<file path="src/rtl/edit_sequencer.sv">
// rtl/edit_sequencer.sv - front-panel key debounce, screen/edit sequencing and Plus/Minus conditioning
// Optional auto-repeat of held Plus/Minus in edit mode: define EDIT_AUTO_REPEAT_EN.
module edit_sequencer #(
  parameter int DEBOUNCE      = 16,
  parameter int HOLD_CYCLES   = 512,
  parameter int REPEAT_CYCLES = 64,
  parameter int BLINK_HALF    = 256
) (
  input  logic       clk,
  input  logic       reset,
  input  logic       KeyScreen,
  input  logic       KeyEdit,
  input  logic       KeyNext,
  input  logic       KeyPlus,
  input  logic       KeyMinus,
  output logic [1:0] screen,
  output logic       EditMode,
  output logic [2:0] EditPos,
  output logic       KeyPlusOut,
  output logic       KeyMinusOut,
  output logic       Blink
);

  localparam int K_SCREEN = 0;
  localparam int K_EDIT   = 1;
  localparam int K_NEXT   = 2;
  localparam int K_PLUS   = 3;
  localparam int K_MINUS  = 4;
  localparam int DW = (DEBOUNCE > 2) ? $clog2(DEBOUNCE) : 1;
  localparam int BW = (BLINK_HALF > 2) ? $clog2(BLINK_HALF) : 1;

  typedef enum logic {VIEW = 1'b0, EDIT = 1'b1} state_t;

  state_t        state, state_nx;
  logic [1:0]    screen_nx;
  logic [2:0]    pos_nx;
  logic [2:0]    first_pos, last_pos;
  logic          restart;
  logic [4:0]    raw, stable, stable_q, press;
  logic [DW-1:0] db_cnt [5];
  logic [BW-1:0] blink_cnt;
  logic          lock, lock_nx;
  logic [1:0]    rep_pulse;

  assign raw   = {KeyMinus, KeyPlus, KeyNext, KeyEdit, KeyScreen};
  assign press = stable_q & ~stable;

  // Stable value flips only after DEBOUNCE consecutive disagreeing samples.
  always_ff @(posedge clk) begin
    if (reset) begin
      stable   <= '1;
      stable_q <= '1;
      for (int i = 0; i < 5; i++) db_cnt[i] <= '0;
    end else begin
      stable_q <= stable;
      for (int i = 0; i < 5; i++) begin
        if (raw[i] == stable[i]) begin
          db_cnt[i] <= '0;
        end else if (db_cnt[i] == DW'(DEBOUNCE - 1)) begin
          stable[i] <= raw[i];
          db_cnt[i] <= '0;
        end else begin
          db_cnt[i] <= db_cnt[i] + DW'(1);
        end
      end
    end
  end

  always_comb begin
    first_pos = 3'd2;
    last_pos  = 3'd7;
    case (screen)
      2'd1:       begin first_pos = 3'd0; last_pos = 3'd7; end
      2'd2, 2'd3: begin first_pos = 3'd2; last_pos = 3'd5; end
      default:    ;
    endcase
  end

  always_ff @(posedge clk) begin
    if (reset) begin
      state   <= VIEW;
      screen  <= '0;
      EditPos <= '0;
    end else begin
      state   <= state_nx;
      screen  <= screen_nx;
      EditPos <= pos_nx;
    end
  end

  // Only the highest-priority press acts, even when its own action is ignored.
  always_comb begin
    state_nx  = state;
    screen_nx = screen;
    pos_nx    = EditPos;
    restart   = 1'b0;
    if (press[K_EDIT]) begin
      if (stable[K_PLUS] && stable[K_MINUS]) begin
        if (state == VIEW) begin
          state_nx = EDIT;
          pos_nx   = first_pos;
          restart  = 1'b1;
        end else begin
          state_nx = VIEW;
          pos_nx   = 3'd0;
        end
      end
    end else if (press[K_NEXT]) begin
      if (state == EDIT) begin
        pos_nx  = (EditPos == last_pos) ? first_pos : EditPos + 3'd1;
        restart = 1'b1;
      end
    end else if (press[K_SCREEN]) begin
      if (state == VIEW) screen_nx = screen + 2'd1;
    end
  end

  assign EditMode = (state == EDIT);

  always_ff @(posedge clk) begin
    if (reset) begin
      Blink     <= 1'b0;
      blink_cnt <= '0;
    end else if (state_nx != EDIT) begin
      Blink     <= 1'b0;
      blink_cnt <= '0;
    end else if (restart) begin
      Blink     <= 1'b1;
      blink_cnt <= '0;
    end else if (blink_cnt == BW'(BLINK_HALF - 1)) begin
      Blink     <= ~Blink;
      blink_cnt <= '0;
    end else begin
      blink_cnt <= blink_cnt + BW'(1);
    end
  end

`ifdef EDIT_AUTO_REPEAT_EN
  localparam int RW = $clog2(HOLD_CYCLES + REPEAT_CYCLES);

  for (genvar k = 0; k < 2; k++) begin : g_rep
    logic [RW-1:0] cnt, cnt_nx;
    logic          held;
    assign held   = (state == EDIT) & ~stable[K_PLUS + k];
    assign cnt_nx = !held ? '0 :
                    (cnt == RW'(HOLD_CYCLES + REPEAT_CYCLES - 1)) ? RW'(HOLD_CYCLES) :
                    cnt + RW'(1);
    assign rep_pulse[k] = held & (cnt_nx == RW'(HOLD_CYCLES));
    always_ff @(posedge clk) begin
      if (reset) cnt <= '0;
      else       cnt <= cnt_nx;
    end
  end
`else
  // Pure level keys; the repeat timing only matters when auto-repeat is built in.
  assign rep_pulse = {2{(HOLD_CYCLES < 0) || (REPEAT_CYCLES < 0)}};
`endif

  // Once both keys are down, hold both outputs released until both keys are up.
  assign lock_nx = (lock | (~stable[K_PLUS] & ~stable[K_MINUS])) &
                   ~(stable[K_PLUS] & stable[K_MINUS]);

  always_ff @(posedge clk) begin
    if (reset) begin
      lock        <= 1'b0;
      KeyPlusOut  <= 1'b1;
      KeyMinusOut <= 1'b1;
    end else begin
      lock        <= lock_nx;
      KeyPlusOut  <= (state != EDIT) | lock_nx | stable[K_PLUS]  | rep_pulse[0];
      KeyMinusOut <= (state != EDIT) | lock_nx | stable[K_MINUS] | rep_pulse[1];
    end
  end

endmodule

</file>
<file path="config.mk">
export PLATFORM = asap7
export DESIGN_NAME = edit_sequencer
export DESIGN_NICKNAME = d
export VERILOG_FILES = /design/src/rtl/edit_sequencer.sv
export SDC_FILE = /design/constraint.sdc
export NUM_CORES = 1
export LEC_CHECK = 0
export ABC_CLOCK_PERIOD_IN_PS = 430
export BUFFER_PORTS_ARGS = -buffer_cell BUFx2_ASAP7_75t_R
export CELL_PAD_IN_SITES_DETAIL_PLACEMENT = 0
export CELL_PAD_IN_SITES_GLOBAL_PLACEMENT = 1
export CORE_MARGIN = 2
export CORE_UTILIZATION = 48
export CORNER = WC
export DETAILED_ROUTE_END_ITERATION = 16
export PLACE_DENSITY = 0.85
export SLEW_MARGIN = 5
export SYNTH_ARGS = -nofsm -noshare
export SYNTH_HDL_FRONTEND = slang
export SYNTH_SLANG_ARGS = --single-unit
</file>
<file path="constraint.sdc">
# times in ps, capacitances in fF
create_clock -name clk -period 430 [get_ports clk]
set_input_delay 64.5 -clock clk [delete_from_list [all_inputs] [get_ports clk]]
set_output_delay 64.5 -clock clk [all_outputs]
set_load 2 [all_outputs]
</file>
-- Word level (Yosys, flattened, before mapping)
Memory sizes are Yosys's and may differ from the RTL's.
Cells that the tools add are included.
- register bits after elaboration: 26
- memory bits (writable): 20
- output and inout port bits: 9
- memories: 1
- add/sub/neg operators: 8
- eq/ne operators: 16
- mux-type cells: 89
- bitwise operators: 37
- reductions and logical operators: 14
- memories (memory ; words ; width ; read ports ; clocked after memory_dff ; write ports ; line ; RTL):
    db_cnt ; 5 ; 4 ; 5 ; 0 ; 5 ; 40 ; logic [DW-1:0] db_cnt [5];
- operator list (kind ; count):
    $mux 1 ; 66
    $mux 4 ; 15
    $add 4x1->4 const B ; 5
    $eq 4x4->1 const B ; 5
    $or 1x1->1 ; 19
    $mux 3 ; 6
    $not 1->1 ; 13
    $reduce_and 2->1 ; 5
    $add 8x1->8 const B ; 1
    $eq 8x8->1 const B ; 1
    $reduce_bool 2->1 ; 3
    $eq 1x1->1 ; 5
    $eq 2x2->1 const B ; 2
    $mux 2 ; 2
    $reduce_and 4->1 ; 1
    $reduce_or 2->1 ; 2
    $reduce_or 4->1 ; 1
    $add 3x1->3 const B ; 1
    $and 1x1->1 ; 3
    $and 3x3->3 ; 1
    $eq 3x3->1 ; 1
    $not 3->3 ; 1
    $reduce_and 3->1 ; 1
    $add 2x1->2 const B ; 1
    3 further kinds ; 3

-- Logic depth before layout (Yosys ltp)
Gate-level depths: netlist of run 1.
- depth after elaboration: 8
- mapped depth: 7

-- Worst setup path before layout of run 1
Ideal clock, no wire load.
- path kind: register to register
- from: reg blink_cnt[0]
- to: reg Blink
- arrival: 385.5 ps
- required time: 420.8 ps
- slack: 35.3 ps
- cell stages (with the launch flop): 6
- buffers on the path: 0
- clock period less this slack: 394.7 ps
- cell sequence: DFFHQNx1 > OR5x2 > OR4x1 > XNOR2x1 > OA211x2 > OA21x2
- cells in the longest elaborated chain, start to end: 2
- ends and longest elaborated chain (item ; line ; RTL):
    from (decl) ; 41 ; logic [BW-1:0] blink_cnt;
    from (signal assigned) ; 134 ; blink_cnt <= blink_cnt + BW'(1);
    $eq 8x8->1 ; 130 ; end else if (blink_cnt == BW'(BLINK_HALF - 1)) begin
    $reduce_bool 2->1 (no source line) ; -- ;
    to (signal assigned) ; 131 ; Blink <= ~Blink;
    to (decl) ; 21 ; output logic Blink
No other way between the ends.
A chain may end at the register's enable or synchronous reset.

-- Worst setup path after layout of run 1
- from: reg blink_cnt[2]
- to: reg Blink
The elaborated chain is that of the path after synthesis.

==> results of run 1 <==
synthesized netlist by cell type:
cell       n
DFFHQNx1  46
AND3x1    22
NAND2x1   20
OR3x1     16
INVx1     15
AND2x2    13
AO21x1     9
OAI21x1    7
XNOR2x2    7
OR2x2      6
XOR2x2     6
NOR2x1     5
OA211x2    5
OA21x2     5
BUFx2      4
AND4x1     3
OR4x1      3
AND3x2     2
AOI21x1    2
AND5x1     1
AO32x1     1
AOI211x1   1
BUFx3      1
INVx2      1
MAJx2      1
OR2x4      1
OR5x2      1
XNOR2x1    1
logic make-up (layout without fill, tap and decap cells):
group / count (synthesis) / after routing / synth area share
flip-flops: 46 / 46 / 0.471
XOR/XNOR: 14 / 14 / 0.0794
AO/OA/AOI/OAI: 30 / 30 / 0.113
buffers and inverters: 21 / 45 / 0.0384
adder cells (fa/ha/maj): 1 / 1 / 0.00461
AND/OR/NAND/NOR: 93 / 93 / 0.293
flip-flops by register name, summed over array words and instances (netlist names):
name         count
db_cnt          20
KeyMinusOut      1
Blink            1
EditMode         1
stable           5
KeyPlusOut       1
blink_cnt        8
EditPos          3
stable_q         3
lock             1
screen           2
stage by stage:
| step | instance area [um^2] | instances | setup WS [ps] |
|---|---|---|---|
| 2_1_floorplan | 28.5 | 205 | 35.3 |
| 3_3_place_gp | 31.2 | 275 | 36.8 |
| 3_5_place_dp | 31.2 | 275 | 35.2 |
| 4_1_cts | 32.0 | 283 | 31.5 |
| 5_1_grt | 32.0 | 283 | 19.4 |
| 6_report | 32.0 | 283 | 31.3 |
final timing paths:
check,startpoint,endpoint,slack (ps)
setup reg to reg,blink_cnt[2],Blink,31
setup / recovery,blink_cnt[2],Blink,31
hold reg to reg,stable[2],stable_q[2],83
hold / removal,reset,EditPos[2],37
layer usage:
metal,up-vias,wire length (um),track usage
M1,734,-,-
M4,18,24,0.0184
M2,864,175,0.0813
M5,0,13,0.0135
M7,-,0,0
M6,0,0,0
M3,60,174,0.0672
area by class of cell:
| class | count | area, um^2 | area share |
|---|---|---|---|
| Clock buffer | 8 | 0.758 | 0.0237 |
| Inverter | 16 | 0.714 | 0.0224 |
| Tap cell | 54 | 1.57 | 0.0493 |
| Timing Repair Buffer | 21 | 1.53 | 0.0479 |
| Sequential cell | 46 | 13.4 | 0.420 |
| Multi-Input combinational cell | 138 | 14.0 | 0.437 |
power breakdown:
part,internal (uW),switching [uW]
registers,100,1.28
clock network,22.0,30.1
logic,3.95,2.91
worst register-to-register path, delay by kind of cell, from the launching register on:
family | cells | stage delay [ps]
XOR/XNOR | 1 | 37
AO/OA/AOI/OAI | 2 | 86
AND/OR/NAND/NOR | 2 | 180
flip-flops | 1 | 105
==> run metrics, run 1 <==
# setup viols final 0; CTS max path bufs 2; die height 11.7 um; row cnt 27; total power 161 uW; Yosys reg bits 46; type of origin of the critical path flop; Yosys top cell by area DFFHQNx1; antenna fix cells 0; Max stage delay cell, worst path DFFHQNx1; Pwr Density 5030 nW/um^2; crit path max fanout 5; setup TNS 0 ps; vias post-DR 1676; commonest non-fill, non-tap cell in the layout DFFHQNx1; GR Util All Layers 0.0368; Max Cap Viol 0; Via density 5.92; cells along the critical path OR5x2, OR4x1, XNOR2x1, OA211x2, OA21x2; syn avg cell area 0.139 um^2; Layout Skew 8.70 ps; post-layout net count 235; cts repair resizes 0; Ys Warns 1; WL/cell 1.37 um; Min Clock Period, post-route 399 ps; IO Count 16; Max Slew Vio Count 0; I/O Buffers 15; Layout Utilization 0.576; TritonCTS Buffers 5; clock root cell BUFx2; # fillers 299; top cells by area, synth DFFHQNx1 47%, AND3x1 6.8%, NAND2x1 6.1%; Setup Fix Bufs, Post-CTS 0; area growth from synthesis to layout 12.2%; die width 11.7 um; Hold Crit Depth 3; first-pass GRT wire length 664 um; Initial DRC Count 37; sequential share of the synthesized area 0.471; Slew @ Worst Pin 143 ps; RSZ-0062 raised after global routing no; # H-tree levels 2; Placer Congestion 0.547; outcome complete, no violations; Leakage 0.400 uW; cell family with most CP delay simple AND/OR/NAND/NOR gates; DPL Wire Length 306 um; Buffers & Inverters on Critical Path 0; drt first pass iters 2; Initial Utilization 0.513; fmax 2.51 GHz; vias in the first global route 1602; CP Class reg -> reg; hold crit path type in -> reg; area of the mapped netlist 28.5 um^2; Worst VDD drop 1410 uV; clk slew on worst S/H paths 63 ps; Crit path largest cell delay 105 ps; core region area 55.5 um^2; R2R depth 5; share of the synthesized area in the top cell type 0.471; Worst Path Arrival 490 ps; Critical Path End Type flop; relative slew slack 0.554; Cell variety after synth 28; Hold Fails Final Rpt 0; Routed WL 388 um; Post-Syn Instances 205; CP Data Required Time 522 ps; worst skew pair latency 82 ps; most frequent cells in the layout 46 x DFFHQNx1, 27 x BUFx2, 22 x AND3x1, 20 x NAND2x1, 16 x OR3x1; Die ar. 137 um^2; Post-Syn Nets 212; Remaining Overflow, GRT 0; hold_buf cts 0; CTS tree built; part of the cycle the worst path needs 0.927; Final Hold Slack 36.6 ps; DRC 0; pin count of the biggest net entering global routing 15; clock sinks 46; Antenna Nets Post-Route 0; CP Depth 5; share of cells above drive strength 1 0.336
Note: power is estimated with default switching activity, not from simulation.
==> run 2, diff against run 1 <==
--- a/config.mk
+++ b/config.mk
@@ -6,13 +6,13 @@
 export NUM_CORES = 1
 export LEC_CHECK = 0
 export ABC_CLOCK_PERIOD_IN_PS = 430
-export BUFFER_PORTS_ARGS = -buffer_cell BUFx2_ASAP7_75t_R
 export CELL_PAD_IN_SITES_DETAIL_PLACEMENT = 0
 export CELL_PAD_IN_SITES_GLOBAL_PLACEMENT = 1
 export CORE_MARGIN = 2
-export CORE_UTILIZATION = 48
+export CORE_UTILIZATION = 50
 export CORNER = WC
 export DETAILED_ROUTE_END_ITERATION = 16
+export DONT_BUFFER_PORTS = 1
 export PLACE_DENSITY = 0.85
 export SLEW_MARGIN = 5
 export SYNTH_ARGS = -nofsm -noshare
==> run metrics, run 2 (synthesis gave the netlist of run 1 again) <==
outcome complete, no violations; TritonCTS Buffers 5; WL M2 158 um; Pwr Density 5170 nW/um^2; DPL Wire Length 327 um; Worst Hold End EditPos[2]; pin count of the biggest net entering global routing 24; GR Util All Layers 0.0411; r2r startpoint blink_cnt[2]; CTS max path bufs 2; Placer Congestion 0.544; M3 WL post-DR 221 um; fmax 2.50 GHz; # setup viols final 0; Slew @ Worst Pin 249 ps; Max stage delay cell, worst path OR5x2; total power 159 uW; vias in the first global route 1671; Hold Fails Final Rpt 0; Max Slew Vio Count 0; CP Class reg -> reg; most frequent cells in the layout 46 x DFFHQNx1, 22 x AND3x1, 20 x NAND2x1, 16 x OR3x1, 15 x INVx1; area growth from synthesis to layout 8.14%; RSZ-0062 raised after global routing no; Crit path largest cell delay 105 ps; die width 11.5 um; clk slew on worst S/H paths 61 ps; dpl cells 258; Min Clock Period, post-route 400 ps; vias post-DR 1667; Layout Skew 8.07 ps; Remaining Overflow, GRT 0; Via density 6.24; crit path max fanout 5; design area 30.8 um^2; Final Instance Count excl. Fillers 267; post-layout net count 219; IO Count 16; I/O Buffers 0; Initial Utilization 0.524; CP Data Required Time 517 ps; cts repair resizes 0; clock root cell BUFx2; clock sinks 46; Max Cap Viol 0; hold crit path type in -> reg; Buffers & Inverters on Critical Path 0; share of cells above drive strength 1 0.286; # H-tree levels 2; antenna fix cells 0; first-pass GRT wire length 738 um; Critical Path End Type flop; setup TNS 0 ps; drt first pass iters 3; Worst VDD drop 1520 uV; row cnt 27; Leakage 0.376 uW; Placed Area 30.0 um^2; R2R depth 5; cells along the critical path OR5x2, OR4x1, XNOR2x1, OA211x2, OA21x2; relative slew slack 0.220; worst skew pair latency 81 ps; Hold Crit Depth 2; Routed WL 425 um; Initial DRC Count 45; DRC 0; die height 11.5 um; Worst Path Arrival 488 ps; Layout Utilization 0.567; CTS tree built; Largest register FFs 20; Setup Fix Bufs, Post-CTS 0; top flop regs db_cnt (20), blink_cnt (8), stable (5); commonest non-fill, non-tap cell in the layout DFFHQNx1; cell family with most CP delay simple AND/OR/NAND/NOR gates; hold path start reset; M4 WL 30 um; largest register by flop count db_cnt; WL/cell 1.59 um; RR Endpoint Blink; part of the cycle the worst path needs 0.930; core region area 54.3 um^2; Antenna Nets Post-Route 0; Die ar. 133 um^2; type of origin of the critical path flop; CP Depth 5; worst reg2reg setup slack 30 ps
run 2: changes by cell type in the layout (fill, tap and decap cells not counted):
cell   delta
BUFx2    -16
run 2: routing by layer:
metal / track usage / vias up / part of all wire
M4: 0.0201 / 15 / 0.071
M7: 0 / - / 0
M1: - / 703 / -
M6: 0 / 0 / 0
M3: 0.0861 / 63 / 0.52
M5: 0.0130 / 0 / 0.035
M2: 0.0802 / 886 / 0.37
run 2: what timing repair did:
action                                  CTS  global route
endpoints found under the setup margin    0             0
hold endpoints to repair                 10             0
hold buffers                              1             0
run 2: where the power goes:
group	leakage, uW	internal, uW	switching [uW]
sequential	0.126	100	1.28
clock	0.0118	22.0	29.8
combinational	0.238	3.27	2.47
total	0.376	125	33.6
run 2: worst max path at each step:
stage               endpoint  slack (ps)         start
global placement       Blink          36  blink_cnt[2]
detailed placement     Blink          32  blink_cnt[2]
CTS                    Blink          29  blink_cnt[2]
floorplan              Blink          35  blink_cnt[0]
global route           Blink          21  blink_cnt[2]
finish                 Blink          30  blink_cnt[2]
run 2: layout make-up:
type                    instances  area, um^2
clock buffers                   8       0.758
fillers                       273        23.5
inverters                      16       0.714
multi-input cells             138        14.0
flip-flops and latches         46        13.4
well taps                      54        1.57
repair buffers                  5       0.365
run 2: per-stage QoR:
step | setup WS [ps] | hold slack (ps)
2_1_floorplan | 35.3 | 88.1
3_3_place_gp | 36.0 | 58.6
3_5_place_dp | 31.6 | 59.5
4_1_cts | 29.2 | 13.0
5_1_grt | 20.8 | 8.41
6_report | 29.9 | 14.7
==> run 3, diff against run 2 <==
--- a/config.mk
+++ b/config.mk
@@ -13,7 +13,7 @@
 export CORNER = WC
 export DETAILED_ROUTE_END_ITERATION = 16
 export DONT_BUFFER_PORTS = 1
-export PLACE_DENSITY = 0.85
+export PLACE_DENSITY = 0.82
 export SLEW_MARGIN = 5
 export SYNTH_ARGS = -nofsm -noshare
 export SYNTH_HDL_FRONTEND = slang
==> run metrics, run 3 (synthesis gave the netlist of run 1 again) <==
Min Clock Period, post-route 403 ps; row cnt 27; area growth from synthesis to layout 10.3%; Layout Skew 10.2 ps; Top Metal Used M5; Buffers & Inverters on Critical Path 0; antenna fix cells 0; Max stage delay cell, worst path DFFHQNx1; core region area 54.3 um^2; WL M2 169 um; Antenna Nets Post-Route 0; vias in the first global route 1690; share of cells above drive strength 1 0.290; Hold Crit Depth 2; top flop regs db_cnt (20), blink_cnt (8), stable (5); first-pass GRT wire length 742 um; die width 11.5 um; hold path start KeyEdit; post-layout net count 220; # setup viols final 0; Critical Path End Type flop; Hold Fails Final Rpt 0; I/O Buffers 0; cell family with most CP delay simple AND/OR/NAND/NOR gates; Routed WL 436 um; Largest register FFs 20; Slew @ Worst Pin 257 ps; Final Hold Slack 10.1 ps; fmax 2.48 GHz; Worst VDD drop 2190 uV; commonest non-fill, non-tap cell in the layout DFFHQNx1; cells along the critical path OR5x2, OR4x1, XNOR2x1, OA211x2, OA21x2; Remaining Overflow, GRT 0; die height 11.5 um; type of origin of the critical path flop; CP Data Required Time 525 ps; most frequent cells in the layout 46 x DFFHQNx1, 22 x AND3x1, 20 x NAND2x1, 16 x OR3x1, 15 x INVx1; Crit path largest cell delay 107 ps; clk slew on worst S/H paths 69 ps; DPL Wire Length 332 um; Die ar. 133 um^2; vias post-DR 1724; Placer Congestion 0.558; worst reg2reg setup slack 27 ps; Leakage 0.390 uW; Initial DRC Count 40; Via density 6.43; r2r startpoint blink_cnt[2]; M4 WL 33 um; RSZ-0062 raised after global routing no; CP Class reg -> reg; R2R depth 5; Initial Utilization 0.524; DRC 0; WL/cell 1.63 um; Worst Hold End db_cnt[1][1]; RR Endpoint Blink; worst skew pair latency 85 ps; GR Util All Layers 0.0418; IO Count 16; TritonCTS Buffers 5; part of the cycle the worst path needs 0.938; relative slew slack 0.196; CTS tree built; CTS max path bufs 2; Max Slew Vio Count 0; clock sinks 46; hold crit path type in -> reg; pin count of the biggest net entering global routing 24; setup TNS 0 ps; Worst Path Arrival 498 ps; Pwr Density 5970 nW/um^2; # H-tree levels 2; Max Cap Viol 0; largest register by flop count db_cnt; drt first pass iters 3; M3 WL post-DR 217 um; outcome complete, no violations; crit path max fanout 5; clock root cell BUFx2
==> run 3: changes by cell type in the layout (fill, tap and decap cells not counted), sizes merged <==
cell / before / now
INV: 16 / 17
==> run 3: how the worst max path moves through the flow <==
| stage | cells past startpoint | start | end |
|---|---|---|---|
| 4_1_cts | 5 | blink_cnt[2] | Blink |
| 5_1_grt | 5 | blink_cnt[2] | Blink |
| 2_1_floorplan | 5 | blink_cnt[0] | Blink |
| 3_3_place_gp | 5 | blink_cnt[2] | Blink |
| 6_report | 5 | blink_cnt[2] | Blink |
| 3_5_place_dp | 5 | blink_cnt[2] | Blink |
==> run 3: through the flow <==
stage	instance area, um^2	power, uW	setup WS [ps]	cells	util
after detailed placement	30.0	111	31.8	258	0.552
after floorplan	28.5	111	35.3	205	-
after global routing	31.4	192	22.4	268	0.578
final	31.4	188	26.8	268	0.578
after CTS	31.3	188	29.5	267	0.577
after global placement	30.0	111	37.9	258	0.552
==> run 3: cell type report <==
| type | instances | area (um^2) |
|---|---|---|
| Sequential cell | 46 | 13.4 |
| Clock inverter | 1 | 0.0729 |
| Clock buffer | 7 | 1.24 |
| Fill cell | 275 | 22.9 |
| Timing Repair Buffer | 6 | 0.437 |
| Tap cell | 54 | 1.57 |
| Inverter | 16 | 0.714 |
| Multi-Input combinational cell | 138 | 14.0 |
==> run 3: power by group <==
part / switching [uW] / internal [uW]
sequential: 1.29 / 100
clock: 33.2 / 46.7
combinational: 2.50 / 3.36
total: 36.9 / 150
==> run 3: what timing repair did <==
item | in CTS | in global routing
setup buffers | 0 | 0
resized for setup | 0 | 0
hold buffers | 1 | 1
hold endpoints to repair | 10 | 1
==> run 3: layer usage <==
metal  up-vias  track usage
M1         705            -
M3          74       0.0852
M5           0       0.0152
M2         930       0.0837
M4          15       0.0192
M6           0            0
M7           -            0
